===== src/rtl/load_store_unit.sv =====
// Load/store unit: sequences byte, halfword and word accesses
// onto a word-wide data memory with read-modify-write for sub-word stores.
module load_store_unit #(
  parameter int MEM_BYTES = 1024
) (
  input  logic        clk,
  input  logic        reset,
  input  logic        req_valid,
  input  logic        req_write,
  input  logic [1:0]  req_size,
  input  logic        req_unsigned,
  input  logic [31:0] req_addr,
  input  logic [31:0] req_wdata,
  output logic        busy,
  output logic        resp_valid,
  output logic        resp_err,
  output logic [31:0] resp_rdata,
  output logic        mem_read,
  output logic        mem_write,
  output logic [31:0] mem_addr,
  output logic [31:0] mem_wdata,
  input  logic [31:0] mem_rdata
);

  localparam logic [31:0] LP_LIMIT = 32'(MEM_BYTES);

  typedef enum logic [2:0] {
    IDLE,
    RD,
    CAP,
    WR,
    RESP
  } state_t;

  state_t      r_state;
  state_t      w_next;

  logic        r_write;
  logic [1:0]  r_size;
  logic        r_uns;
  logic [1:0]  r_off;
  logic [15:0] r_wdata;
  logic [31:0] r_mem_addr;
  logic [31:0] r_mem_wdata;
  logic        r_resp_err;
  logic [31:0] r_resp_rdata;

  logic        w_bad;
  logic        w_accept;
  logic        w_word_st;
  logic [7:0]  w_byte;
  logic [15:0] w_half;
  logic [31:0] w_ext;
  logic [31:0] w_merge;

  assign w_accept  = (r_state == IDLE) && req_valid;
  assign w_word_st = req_write && (req_size == 2'b10);

  // Classify the incoming request: bad size, misalignment or out of range.
  always_comb begin
    w_bad = 1'b0;
    unique case (req_size)
      2'b00:   w_bad = 1'b0;
      2'b01:   w_bad = req_addr[0];
      2'b10:   w_bad = |req_addr[1:0];
      default: w_bad = 1'b1;
    endcase
    if (req_addr >= LP_LIMIT) begin
      w_bad = 1'b1;
    end
  end

  // Pick the addressed lane out of the returned word and extend it.
  always_comb begin
    w_byte = mem_rdata[{r_off, 3'b000} +: 8];
    w_half = r_off[1] ? mem_rdata[31:16] : mem_rdata[15:0];
    w_ext  = mem_rdata;
    unique case (r_size)
      2'b00:   w_ext = {{24{~r_uns & w_byte[7]}}, w_byte};
      2'b01:   w_ext = {{16{~r_uns & w_half[15]}}, w_half};
      default: w_ext = mem_rdata;
    endcase
  end

  // Overlay the store lanes onto the word read back from memory.
  always_comb begin
    w_merge = mem_rdata;
    if (r_size == 2'b00) begin
      w_merge[{r_off, 3'b000} +: 8] = r_wdata[7:0];
    end else begin
      w_merge[{r_off[1], 4'b0000} +: 16] = r_wdata;
    end
  end

  // Next-state decode for the access sequencer.
  always_comb begin
    w_next = r_state;
    unique case (r_state)
      IDLE: begin
        if (req_valid) begin
          if (w_bad) begin
            w_next = RESP;
          end else if (w_word_st) begin
            w_next = WR;
          end else begin
            w_next = RD;
          end
        end
      end
      RD:      w_next = CAP;
      CAP:     w_next = r_write ? WR : RESP;
      WR:      w_next = RESP;
      RESP:    w_next = IDLE;
      default: w_next = IDLE;
    endcase
  end

  // State register.
  always_ff @(posedge clk) begin
    if (reset) begin
      r_state <= IDLE;
    end else begin
      r_state <= w_next;
    end
  end

  // Request latch, store-word build and response registers.
  always_ff @(posedge clk) begin
    if (reset) begin
      r_write      <= 1'b0;
      r_size       <= 2'b00;
      r_uns        <= 1'b0;
      r_off        <= 2'b00;
      r_wdata      <= '0;
      r_mem_addr   <= '0;
      r_mem_wdata  <= '0;
      r_resp_err   <= 1'b0;
      r_resp_rdata <= '0;
    end else begin
      if (w_accept) begin
        r_write    <= req_write;
        r_size     <= req_size;
        r_uns      <= req_unsigned;
        r_off      <= req_addr[1:0];
        r_wdata    <= req_wdata[15:0];
        r_mem_addr <= {req_addr[31:2], 2'b00};
        if (!w_bad && w_word_st) begin
          r_mem_wdata <= req_wdata;
        end
      end
      if (r_state == CAP && r_write) begin
        r_mem_wdata <= w_merge;
      end
      // Response fields only change on entry to RESP so they hold between.
      if (w_next == RESP && r_state != RESP) begin
        r_resp_err   <= (r_state == IDLE) ? w_bad : 1'b0;
        r_resp_rdata <= (r_state == CAP && !r_write) ? w_ext : 32'h0;
      end
    end
  end

  assign busy       = (r_state != IDLE);
  assign resp_valid = (r_state == RESP) & ~reset;
  assign resp_err   = r_resp_err;
  assign resp_rdata = r_resp_rdata;
  assign mem_read   = (r_state == RD) & ~reset;
  assign mem_write  = (r_state == WR) & ~reset;
  assign mem_addr   = r_mem_addr;
  assign mem_wdata  = r_mem_wdata;

endmodule


===== config.mk =====
export PLATFORM = asap7
export DESIGN_NAME = load_store_unit
export DESIGN_NICKNAME = d
export VERILOG_FILES = /design/src/rtl/load_store_unit.sv
export SDC_FILE = /design/constraint.sdc
export NUM_CORES = 1
export LEC_CHECK = 0
export BUFFER_PORTS_ARGS = -buffer_cell BUFx4_ASAP7_75t_R
export CAP_MARGIN = 10
export CORE_UTILIZATION = 55
export CORNER = TC
export CTS_BUF_LIST = BUFx4_ASAP7_75t_R BUFx8_ASAP7_75t_R BUFx16f_ASAP7_75t_R
export CTS_CLUSTER_SIZE = 24
export DETAILED_ROUTE_END_ITERATION = 8
export PLACE_DENSITY_LB_ADDON = 0.2
export SYNTH_ARGS = -nofsm -noshare
export SYNTH_HDL_FRONTEND = slang
export SYNTH_SLANG_ARGS = --single-unit

===== constraint.sdc =====
# times in ps, capacitances in fF
create_clock -name clk -period 350 [get_ports clk]
set_input_delay 70 -clock clk [delete_from_list [all_inputs] [get_ports clk]]
set_output_delay 70 -clock clk [all_outputs]
set_load 0.5 [all_outputs]

==> reports/results.txt, run 1 <==
Synth cell types = 28
Synth Register Bits = 120
# clock sinks = 120
Final-report max-slew violation count = 0
Initial Utilization = 55.83%
Die width = 15.90 um
Row cnt = 51
CTS Buf Count = 17
CP max FO = 7
Worst-Margin Slew = 154.5 ps
Worst setup path category = reg -> out
Reg-to-reg critical path startpoint = r_off[1]$_SDFFE_PP0P_
Max Buffers Root-to-Sink = 2
Final Setup Violations = 0
Mapped Area = 106.3 um2
Drt total wl = 2710 um
IO Count = 204
Max Cap Viol = 0
Reg2reg setup slack = 40 ps
Yosys Warn Count = 1
Req. time, crit path = 280 ps
Post-route clock period utilization = 95.91%
Register area share after synthesis = 32.93%
Critical Path Slowest Stage Cell = DFFHQNx1
Critical path capture point = resp_valid
CTS resizes = 0
Root buf cell = BUFx4
CP Cell Sequence = INVx1, AND4x1, BUFx4
PwrDens = 9902 nW/um2
Worst skew pair latency = 106 ps
Reg-to-reg endpoint = mem_wdata[29]$_SDFFE_PP0P_
DP HPWL = 2023 um
GPL Wtd Cong = 0.5781
Port Buffers = 201
Dpl cells = 1130
RSZ-0062 raised after global routing = false
Layout area overhead = 27.11%
Crit path max-delay family = flip-flops
Register Area = 35.01 um2
Post-Layout Cell Count = 1164
Min Clock Period, post-route = 335.7 ps
HP Class = in -> reg
Core area = 190.4 um2
Cells after Synth = 877
Avg Inst Size Synth = 0.1212 um2
Area of the multi-input gates = 59.28 um2
Antenna cells = 0
Per-cell routed wire length = 2.328 um
CTS tree = built
Critical path arrival = 266 ps
Status = complete, no violations
Share of post-route cells with drive strength above 1 = 51.51%
Clk slew on worst S/H paths = 14 ps
WP buf/inv = 2
Fill cells = 980
Stages on worst setup path = 3
Crit. Startpoint = r_state[2]$_SDFF_PP0_
Vias/cell = 7.700
FMAX = 2.979 GHz
Worst-case reg-to-reg path depth = 7
Worst slew margin = 51.71%
Crit start category = flop
Detailed router's first-iteration violation count = 363
Post-route DRC violation count = 0
Clk_skew = 6.644 ps
Post CTS Setup Buffer Count = 0
Hold Slack = 3.820 ps
Vias in the first global route = 7988
Final antenna-violating net count = 0
Crit end category = output port
Htree depth = 4
GRT overflow = 0
Final #Nets = 1152
First-pass GRT wire length = 4134 um
Drt pass-1 iters = 4
Die Height = 15.90 um
Final hold vios = 0
LEAKAGE = 0.1372 uW
Total GRT Usage = 13.00%
Maximum vdd ir drop = 3.488 mV
Die area = 252.8 um2
Largest net degree at the start of global routing = 75
Vias = 8963
Crit-path max cell delay = 71 ps
[layer usage]
| metal | wire length, um | track usage (%) | vias to the layer above |
|---|---|---|---|
| M1 | - | - | 3409 |
| M2 | 992 | 31.02 | 4662 |
| M3 | 1172 | 22.67 | 721 |
| M4 | 365 | 5.292 | 167 |
| M5 | 177 | 5.265 | 4 |
| M6 | 2 | 0 | 0 |
| M7 | 0 | 0 | - |
[power breakdown]
| group | internal [uW] | leakage, uW | switching, uW |
|---|---|---|---|
| Sequential | 425 | 0.0267 | 8.91 |
| Combinational | 130 | 0.0985 | 117 |
| Clock | 441 | 0.0120 | 215 |
| Total | 996 | 0.137 | 341 |
[layout make-up]
| cell class | count | area share (%) |
|---|---|---|
| Clock inverter | 9 | 0.5828 |
| Tap cell | 102 | 2.202 |
| Clock buffer | 23 | 5.192 |
| Tie cell | 2 | 0.06476 |
| Multi-Input combinational cell | 543 | 43.89 |
| Inverter | 131 | 4.253 |
| Sequential cell | 120 | 25.91 |
| Timing Repair Buffer | 234 | 17.91 |
[per-stage QoR]
stage | worst slack (ps) | TNS (ps) | util [%] | total power, uW | instance area [um2]
floorplan | 35.96 | 0 | - | 618.7 | 106.3
global placement | -3.591 | -48.14 | 66.79 | 689.3 | 127.1
detailed placement | -6.585 | -112.4 | 66.79 | 689.7 | 127.1
CTS | 12.90 | 0 | 70.93 | 1339 | 135.0
global route | 4.275 | 0 | 70.96 | 1364 | 135.1
finish | 14.30 | 0 | 70.96 | 1338 | 135.1
[flip-flops by register name, indices dropped and copies added (netlist names), 2 cells and up]
name        count
mem_wdata      32
resp_rdata     32
mem_addr       30
r_wdata        16
r_state         3
r_off           2
r_size          2
[what timing repair did]
action / 4_1_cts / 5_1_grt
endpoints found under the setup margin: 0 / 0
hold buffers: 1 / 1
endpoints found under the hold margin: 1 / 1
[cells in the final DEF (no fill, tap or decap), drive strengths merged, types with 28 or more instances in the layout]
cell	synthesis	layout
OA211	119	119
DFFHQN	120	120
BUF	82	257
INV	131	140
AO22	40	40
NOR2	28	28
OR2	61	61
NAND2	39	39
AO21	71	71
OR3	30	30
AND2	31	31
[kinds of logic after synthesis]
family | share of synthesized area (%)
AOI/OAI and AO/OA | 38.78
buffers and inverters | 11.25
and+or+nand+nor | 17.00
DFF | 32.93
other | 0.04116
[synth_stat cells]
master    instances  share of area, %
BUFx4f            1              0.11
AO31x2           16               3.5
AO21x1           71               5.8
OA211x2         119                13
AND2x2           31               2.6
DFFHQNx1        120                33
NAND2x1          39               3.2
OR4x1             6              0.58
OR5x1             3              0.33
INVx1           131               5.4
OR2x2            61               5.0
TIELOx1           1             0.041
OAI22x1          24               3.3
BUFx2            71               4.9
AO222x2           7               1.2
AO32x1            1              0.11
NOR2x1           28               2.3
AND4x1            3              0.29
OR3x1            30               2.5
BUFx3             9              0.74
AO22x2           20               2.7
AOI21x1          18               2.0
AO22x1           20               2.5
AND3x1            3              0.25
OA21x2           25               2.4
OAI21x1           9              0.99
BUFx6f            1              0.14
AO221x1           9               1.2
[worst min-delay path by stage]
stage | from | end | slack (ps) | cells past startpoint
floorplan | resp_rdata[15]$_SDFFE_PP0P_ | resp_rdata[15]$_SDFFE_PP0P_ | 51 | 1
global placement | resp_rdata[12]$_SDFFE_PP0P_ | resp_rdata[12]$_SDFFE_PP0P_ | 52 | 1
detailed placement | resp_rdata[15]$_SDFFE_PP0P_ | resp_rdata[15]$_SDFFE_PP0P_ | 52 | 1
CTS | req_wdata[9] | r_wdata[9]$_SDFFE_PP0P_ | 2 | 2
global route | req_wdata[9] | r_wdata[9]$_SDFFE_PP0P_ | 0.2 | 2
finish | req_wdata[9] | r_wdata[9]$_SDFFE_PP0P_ | 4 | 2
No activity file was read; power rests on OpenSTA's default activity.
==> run 2: changes to the inputs <==
--- a/config.mk
+++ b/config.mk
@@ -12,6 +12,7 @@
 export CTS_BUF_LIST = BUFx4_ASAP7_75t_R BUFx8_ASAP7_75t_R BUFx16f_ASAP7_75t_R
 export CTS_CLUSTER_SIZE = 24
 export DETAILED_ROUTE_END_ITERATION = 8
+export HOLD_SLACK_MARGIN = 10.0
 export PLACE_DENSITY_LB_ADDON = 0.2
 export SYNTH_ARGS = -nofsm -noshare
 export SYNTH_HDL_FRONTEND = slang
==> run 2 against run 1 <==
Die area is the same; global-route usage about the same; combinational power about the same; hold slack better by 9.1 ps; clock skew shrank 0.056 ps; first-iteration DRC count is 1.1% higher; sequential cell count unchanged; via count grew 0.22%; sequential share of layout area shrank 0.13 points; clock power is essentially flat; routed wire length grew 0.30%; critical path type unchanged; critical endpoint unchanged; largest power group unchanged.
==> reports/results.txt, run 2 (synthesis results as in run 1) <==
Vias/cell = 7.658 (-0.55%)
Row cnt = 51 (unchanged)
PwrDens = 9870 nW/um2 (-0.33%)
Initial Utilization = 55.83% (unchanged)
Port Buffers = 201 (unchanged)
Clk_skew = 6.589 ps (-0.05578 ps)
Clk slew on worst S/H paths = 14 ps (about the same)
Crit-path max cell delay = 70 ps (about the same)
Critical Path Slowest Stage Cell = DFFHQNx1
Reg-to-reg endpoint = mem_wdata[29]$_SDFFE_PP0P_
Detailed router's first-iteration violation count = 367 (+1.1%)
Max Buffers Root-to-Sink = 2 (unchanged)
Final #Nets = 1161 (+0.78%)
Total GRT Usage = 13.04% (+0.039 points)
Reg2reg setup slack = 38 ps (-2 ps)
Post-Layout Cell Count = 1173 (+0.77%)
Worst hold path depth = 4 (+2)
IO Count = 204 (unchanged)
Core area = 190.4 um2 (unchanged)
Drt total wl = 2718 um (+0.30%)
Critical path arrival = 265 ps (about the same)
Max Cap Viol = 0 (unchanged)
Worst setup path category = reg -> out
Vias = 8983 (+0.22%)
Largest net degree at the start of global routing = 75 (unchanged)
Die area = 252.8 um2 (unchanged)
Worst-Margin Slew = 152.8 ps (-1.693 ps)
Final antenna-violating net count = 0 (unchanged)
CP Cell Sequence = INVx1, AND4x1, BUFx4
Status = complete, no violations
GRT overflow = 0 (unchanged)
Worst slew margin = 52.24% (+0.53 points)
Reg-to-reg critical path startpoint = r_state[2]$_SDFF_PP0_
Hold endpoint = resp_rdata[21]$_SDFFE_PP0P_
Fill cells = 981 (+0.10%)
Final-report max-slew violation count = 0 (unchanged)
CTS resizes = 0 (unchanged)
LEAKAGE = 0.1378 uW (+0.45%)
Req. time, crit path = 280 ps (about the same)
Crit start category = flop
DP Worst Slack = -6.585 ps (unchanged)
Tot Pwr = 1340 uW (+0.16%)
Die width = 15.90 um (unchanged)
Maximum vdd ir drop = 3.494 mV (+0.18%)
Final hold vios = 0 (unchanged)
Vias in the first global route = 8035 (+0.59%)
Hold-fix buffers at CTS = 10 (+9)
First-pass GRT wire length = 4148 um (+0.34%)
Worst-case reg-to-reg path depth = 6 (-1)
Root buf cell = BUFx4
Layout area overhead = 27.73%
Crit end category = output port
# clock sinks = 120 (unchanged)
Hold Slack = 12.89 ps (+9.065 ps)
Drt pass-1 iters = 6 (+2)
Min Clock Period, post-route = 335.0 ps (-0.6845 ps)
Share of post-route cells with drive strength above 1 = 51.91% (+0.41 points)
Min-delay src = mem_rdata[21]
Util after Layout = 71.31% (+0.34 points)
Worst skew pair latency = 106 ps (about the same)
Register Area = 35.01 um2 (unchanged)
Post CTS Setup Buffer Count = 0 (unchanged)
Area of the multi-input gates = 59.28 um2 (unchanged)
Crit. Startpoint = r_state[2]$_SDFF_PP0_
Die Height = 15.90 um (unchanged)
CTS tree = built
CP max FO = 7 (unchanged)
Leading cell types in the layout, fill and taps excluded = 202 x BUFx4, 130 x INVx1, 119 x OA211x2, 119 x DFFHQNx1, 71 x AO21x1
CTS Buf Count = 17 (unchanged)
Final setup margin = 14.99 ps (+0.6845 ps)
Per-cell routed wire length = 2.317 um (-0.47%)
Post-route clock period utilization = 95.72% (-0.20 points)
RSZ-0062 raised after global routing = false
Dpl cells = 1130 (unchanged)
HP Class = in -> reg
Most common cell after layout, fill and taps aside = BUFx4
Antenna cells = 0 (unchanged)
FMAX = 2.985 GHz (+0.20%)
GPL Wtd Cong = 0.5781 (unchanged)
Htree depth = 4 (unchanged)
Final Setup Violations = 0 (unchanged)
DP HPWL = 2023 um (unchanged)
Post-route DRC violation count = 0 (unchanged)
-- run 2: cell types whose count changed in the layout (fill, tap and decap cells not counted), sizes merged --
cell  before  now
BUF      257  266
-- run 2: how the worst max path moves through the flow --
stage | cells past startpoint | slack (ps) | to
5_1_grt | 3 | 4 | resp_valid
2_1_floorplan | 7 | 36 | resp_rdata[16]$_SDFFE_PP0P_
6_report | 3 | 15 | resp_valid
4_1_cts | 3 | 13 | resp_valid
3_5_place_dp | 7 | -7 | mem_wdata[11]$_SDFFE_PP0P_
3_3_place_gp | 7 | -4 | mem_wdata[11]$_SDFFE_PP0P_
-- run 2: critical path: cells and delay by family (launching register included) --
family        cells  cell delay (ps)
flops             1               70
buf+inv           2               52
simple gates      1               36
-- run 2: per-stage QoR --
step                setup TNS, ps  area, um2
floorplan                       0      106.3
global placement           -48.14      127.1
detailed placement         -112.4      127.1
CTS                             0      135.7
global route                    0      135.7
finish                          0      135.7
-- run 2: layer usage --
metal	wire, um	part of all wire, %	up-vias	GRT usage [%]
M1	-	-	3427	-
M2	1000	37	4698	31.07
M3	1175	43	706	22.76
M4	366	13	150	5.323
M5	176	6.5	2	5.298
M6	0	0	0	0
M7	0	0	-	0
-- run 2: power breakdown --
group	switching (uW)	leakage (uW)	internal, uW
combinational	117	0.0991	131
clock	216	0.0120	441
sequential	8.91	0.0267	425
total	342	0.138	997
-- run 2: final cells by class --
cell class	instances	area share, %
Multi-Input combinational cell	543	43.67
Clock buffer	23	5.166
Clock inverter	9	0.5800
Timing Repair Buffer	243	18.30
Sequential cell	120	25.79
Tie cell	2	0.06445
Tap cell	102	2.191
Inverter	131	4.232
==> run 3: changes to the inputs <==
--- a/config.mk
+++ b/config.mk
@@ -12,8 +12,9 @@
 export CTS_BUF_LIST = BUFx4_ASAP7_75t_R BUFx8_ASAP7_75t_R BUFx16f_ASAP7_75t_R
 export CTS_CLUSTER_SIZE = 24
 export DETAILED_ROUTE_END_ITERATION = 8
+export GPL_ROUTABILITY_DRIVEN = 0
 export HOLD_SLACK_MARGIN = 10.0
-export PLACE_DENSITY_LB_ADDON = 0.2
+export PLACE_DENSITY = 0.8
 export SYNTH_ARGS = -nofsm -noshare
 export SYNTH_HDL_FRONTEND = slang
 export SYNTH_SLANG_ARGS = --single-unit
==> run 3 against run 2 <==
Clock power up 0.9%; power increased by 0.42%; count of clock-buffer cells in the layout is 1 higher; clock skew shrank 0.40 ps; fmax grew 0.44%; utilization hardly changed; sequential cell count unchanged; hold slack hardly changed; sequential share of layout area is essentially flat; critical path type unchanged; largest cell class unchanged; largest power group unchanged.
==> reports/results.txt, run 3 (synthesis results as in run 1) <==
GRT overflow = 0 (unchanged)
Worst hold path depth = 4 (unchanged)
Req. time, crit path = 280 ps (about the same)
Antenna cells = 0 (unchanged)
Hold Slack = 12.91 ps (+0.02400 ps)
Critical path arrival = 264 ps (about the same)
Drt pass-1 iters = 4 (-2)
Crit start category = flop
CTS resizes = 0 (unchanged)
Vias = 8936 (-0.52%)
Leading cell types in the layout, fill and taps excluded = 203 x BUFx4, 130 x INVx1, 119 x OA211x2, 119 x DFFHQNx1, 71 x AO21x1
M4 Usage GRT = 4.895% (-0.43 points)
Die width = 15.90 um (unchanged)
Per-cell routed wire length = 2.344 um (+1.2%)
Area of the multi-input gates = 59.28 um2 (unchanged)
Largest net degree at the start of global routing = 62 (-17%)
Most common cell after layout, fill and taps aside = BUFx4
CTS tree = built
M2 GRT Util = 30.36% (-0.71 points)
Gr busiest metal = M2
DP HPWL = 2049 um (+1.3%)
Max Cap Viol = 0 (unchanged)
CP max FO = 7 (unchanged)
Row cnt = 51 (unchanged)
CTS Buf Count = 17 (unchanged)
IO Count = 204 (unchanged)
Vias in the first global route = 7990 (-0.56%)
Layout area overhead = 27.69% (about the same)
Final hold vios = 0 (unchanged)
DP Worst Slack = -4.766 ps (+1.819 ps)
Share of post-route cells with drive strength above 1 = 51.91% (unchanged)
Vias/cell = 7.618 (-0.52%)
First-pass GRT wire length = 4147 um (about the same)
Root buf cell = BUFx4
Die area = 252.8 um2 (unchanged)
Die Height = 15.90 um (unchanged)
Post-Layout Cell Count = 1173 (unchanged)
Core area = 190.4 um2 (unchanged)
Worst-case reg-to-reg path depth = 6 (unchanged)
Util after Layout = 71.29% (about the same)
Dpl cells = 1129 (-0.088%)
Worst skew pair latency = 106 ps (about the same)
Hold endpoint = resp_rdata[19]$_SDFFE_PP0P_
Drt total wl = 2750 um (+1.2%)
Clk slew on worst S/H paths = 14 ps (about the same)
Status = complete, no violations
Final-report max-slew violation count = 0 (unchanged)
Port Buffers = 201 (unchanged)
Worst slew margin = 54.93% (+2.7 points)
RSZ-0062 raised after global routing = false
Max Buffers Root-to-Sink = 2 (unchanged)
Maximum vdd ir drop = 4.613 mV (+32%)
Reg-to-reg endpoint = mem_wdata[5]$_SDFFE_PP0P_
Final setup margin = 16.44 ps (+1.453 ps)
Detailed router's first-iteration violation count = 260 (-29%)
LEAKAGE = 0.1369 uW (-0.69%)
Reg-to-reg critical path startpoint = r_off[0]$_SDFFE_PP0P_
HP Class = in -> reg
Total GRT Usage = 13.04% (about the same)
FMAX = 2.998 GHz (+0.44%)
Register Area = 35.01 um2 (unchanged)
Post-route DRC violation count = 0 (unchanged)
Htree depth = 4 (unchanged)
Final #Nets = 1161 (unchanged)
Min Clock Period, post-route = 333.6 ps (-1.453 ps)
Reg2reg setup slack = 47 ps (+9 ps)
Global routing usage on M3 = 24.71% (+2.0 points)
Initial Utilization = 55.83% (unchanged)
Final Setup Violations = 0 (unchanged)
Crit end category = output port
Worst-Margin Slew = 144.2 ps (-8.610 ps)
Worst setup path category = reg -> out
Clk_skew = 6.187 ps (-0.4018 ps)
PwrDens = 9914 nW/um2 (+0.45%)
Fill cells = 1025 (+4.5%)
# clock sinks = 120 (unchanged)
Min-delay src = mem_rdata[19]
Post-route clock period utilization = 95.30% (-0.42 points)
Final antenna-violating net count = 0 (unchanged)
## run 3: changes by cell type in the layout (fill, tap and decap cells not counted), sizes merged
cell,previous run,this run
CKINVDC,0,1
BUF,266,267
INV,140,138
## run 3: what timing repair did
action,4_1_cts,5_1_grt
setup buffers,0,0
endpoints found under the hold margin,10,2
hold buffers,10,2
## run 3: worst max-delay path by stage
stage / startpoint / end / slack, ps / cells past startpoint
floorplan: req_addr[14] / resp_rdata[16]$_SDFFE_PP0P_ / 36 / 7
global placement: req_addr[14] / mem_wdata[29]$_SDFFE_PP0P_ / -5 / 8
detailed placement: req_addr[14] / mem_wdata[24]$_SDFFE_PP0P_ / -5 / 7
CTS: r_state[2]$_SDFF_PP0_ / resp_valid / 18 / 3
global route: r_state[2]$_SDFF_PP0_ / resp_valid / 8 / 3
finish: r_state[2]$_SDFF_PP0_ / resp_valid / 16 / 3
## run 3: through the flow
step,setup TNS (ps),total power [uW],cell area (um2)
floorplan,0,618.7,106.3
global placement,-37.64,688.3,126.8
detailed placement,-35.76,688.9,126.8
CTS,0,1346,135.6
global route,0,1371,135.7
finish,0,1345,135.7
## run 3: worst max-delay path, stage by stage (launching register included)
cell	delay, ps
DFFHQNx1	70
INVx1	27
AND4x1	35
BUFx4	26
## run 3: layout make-up
cell class | instances | area share (%)
clock buffer | 24 | 5.243
multi-input combinational | 543 | 43.69
timing repair buffer | 243 | 18.08
tap | 102 | 2.192
sequential | 120 | 25.80
inverter | 131 | 4.233
clock inverter | 8 | 0.6984
tie | 2 | 0.06447
## run 3: routing by layer
layer  vias up  wire length (um)
M3         693              1252
M5           0               127
M2        4675              1001
M7           -                 0
M1        3427                 -
M6           0                 0
M4         141               369
## run 3: power breakdown
| part | switching [uW] | total [uW] | internal, uW | leakage [uW] |
|---|---|---|---|---|
| registers | 8.95 | 434 | 425 | 0.0267 |
| logic | 118 | 248 | 130 | 0.0980 |
| clock network | 217 | 663 | 446 | 0.0121 |
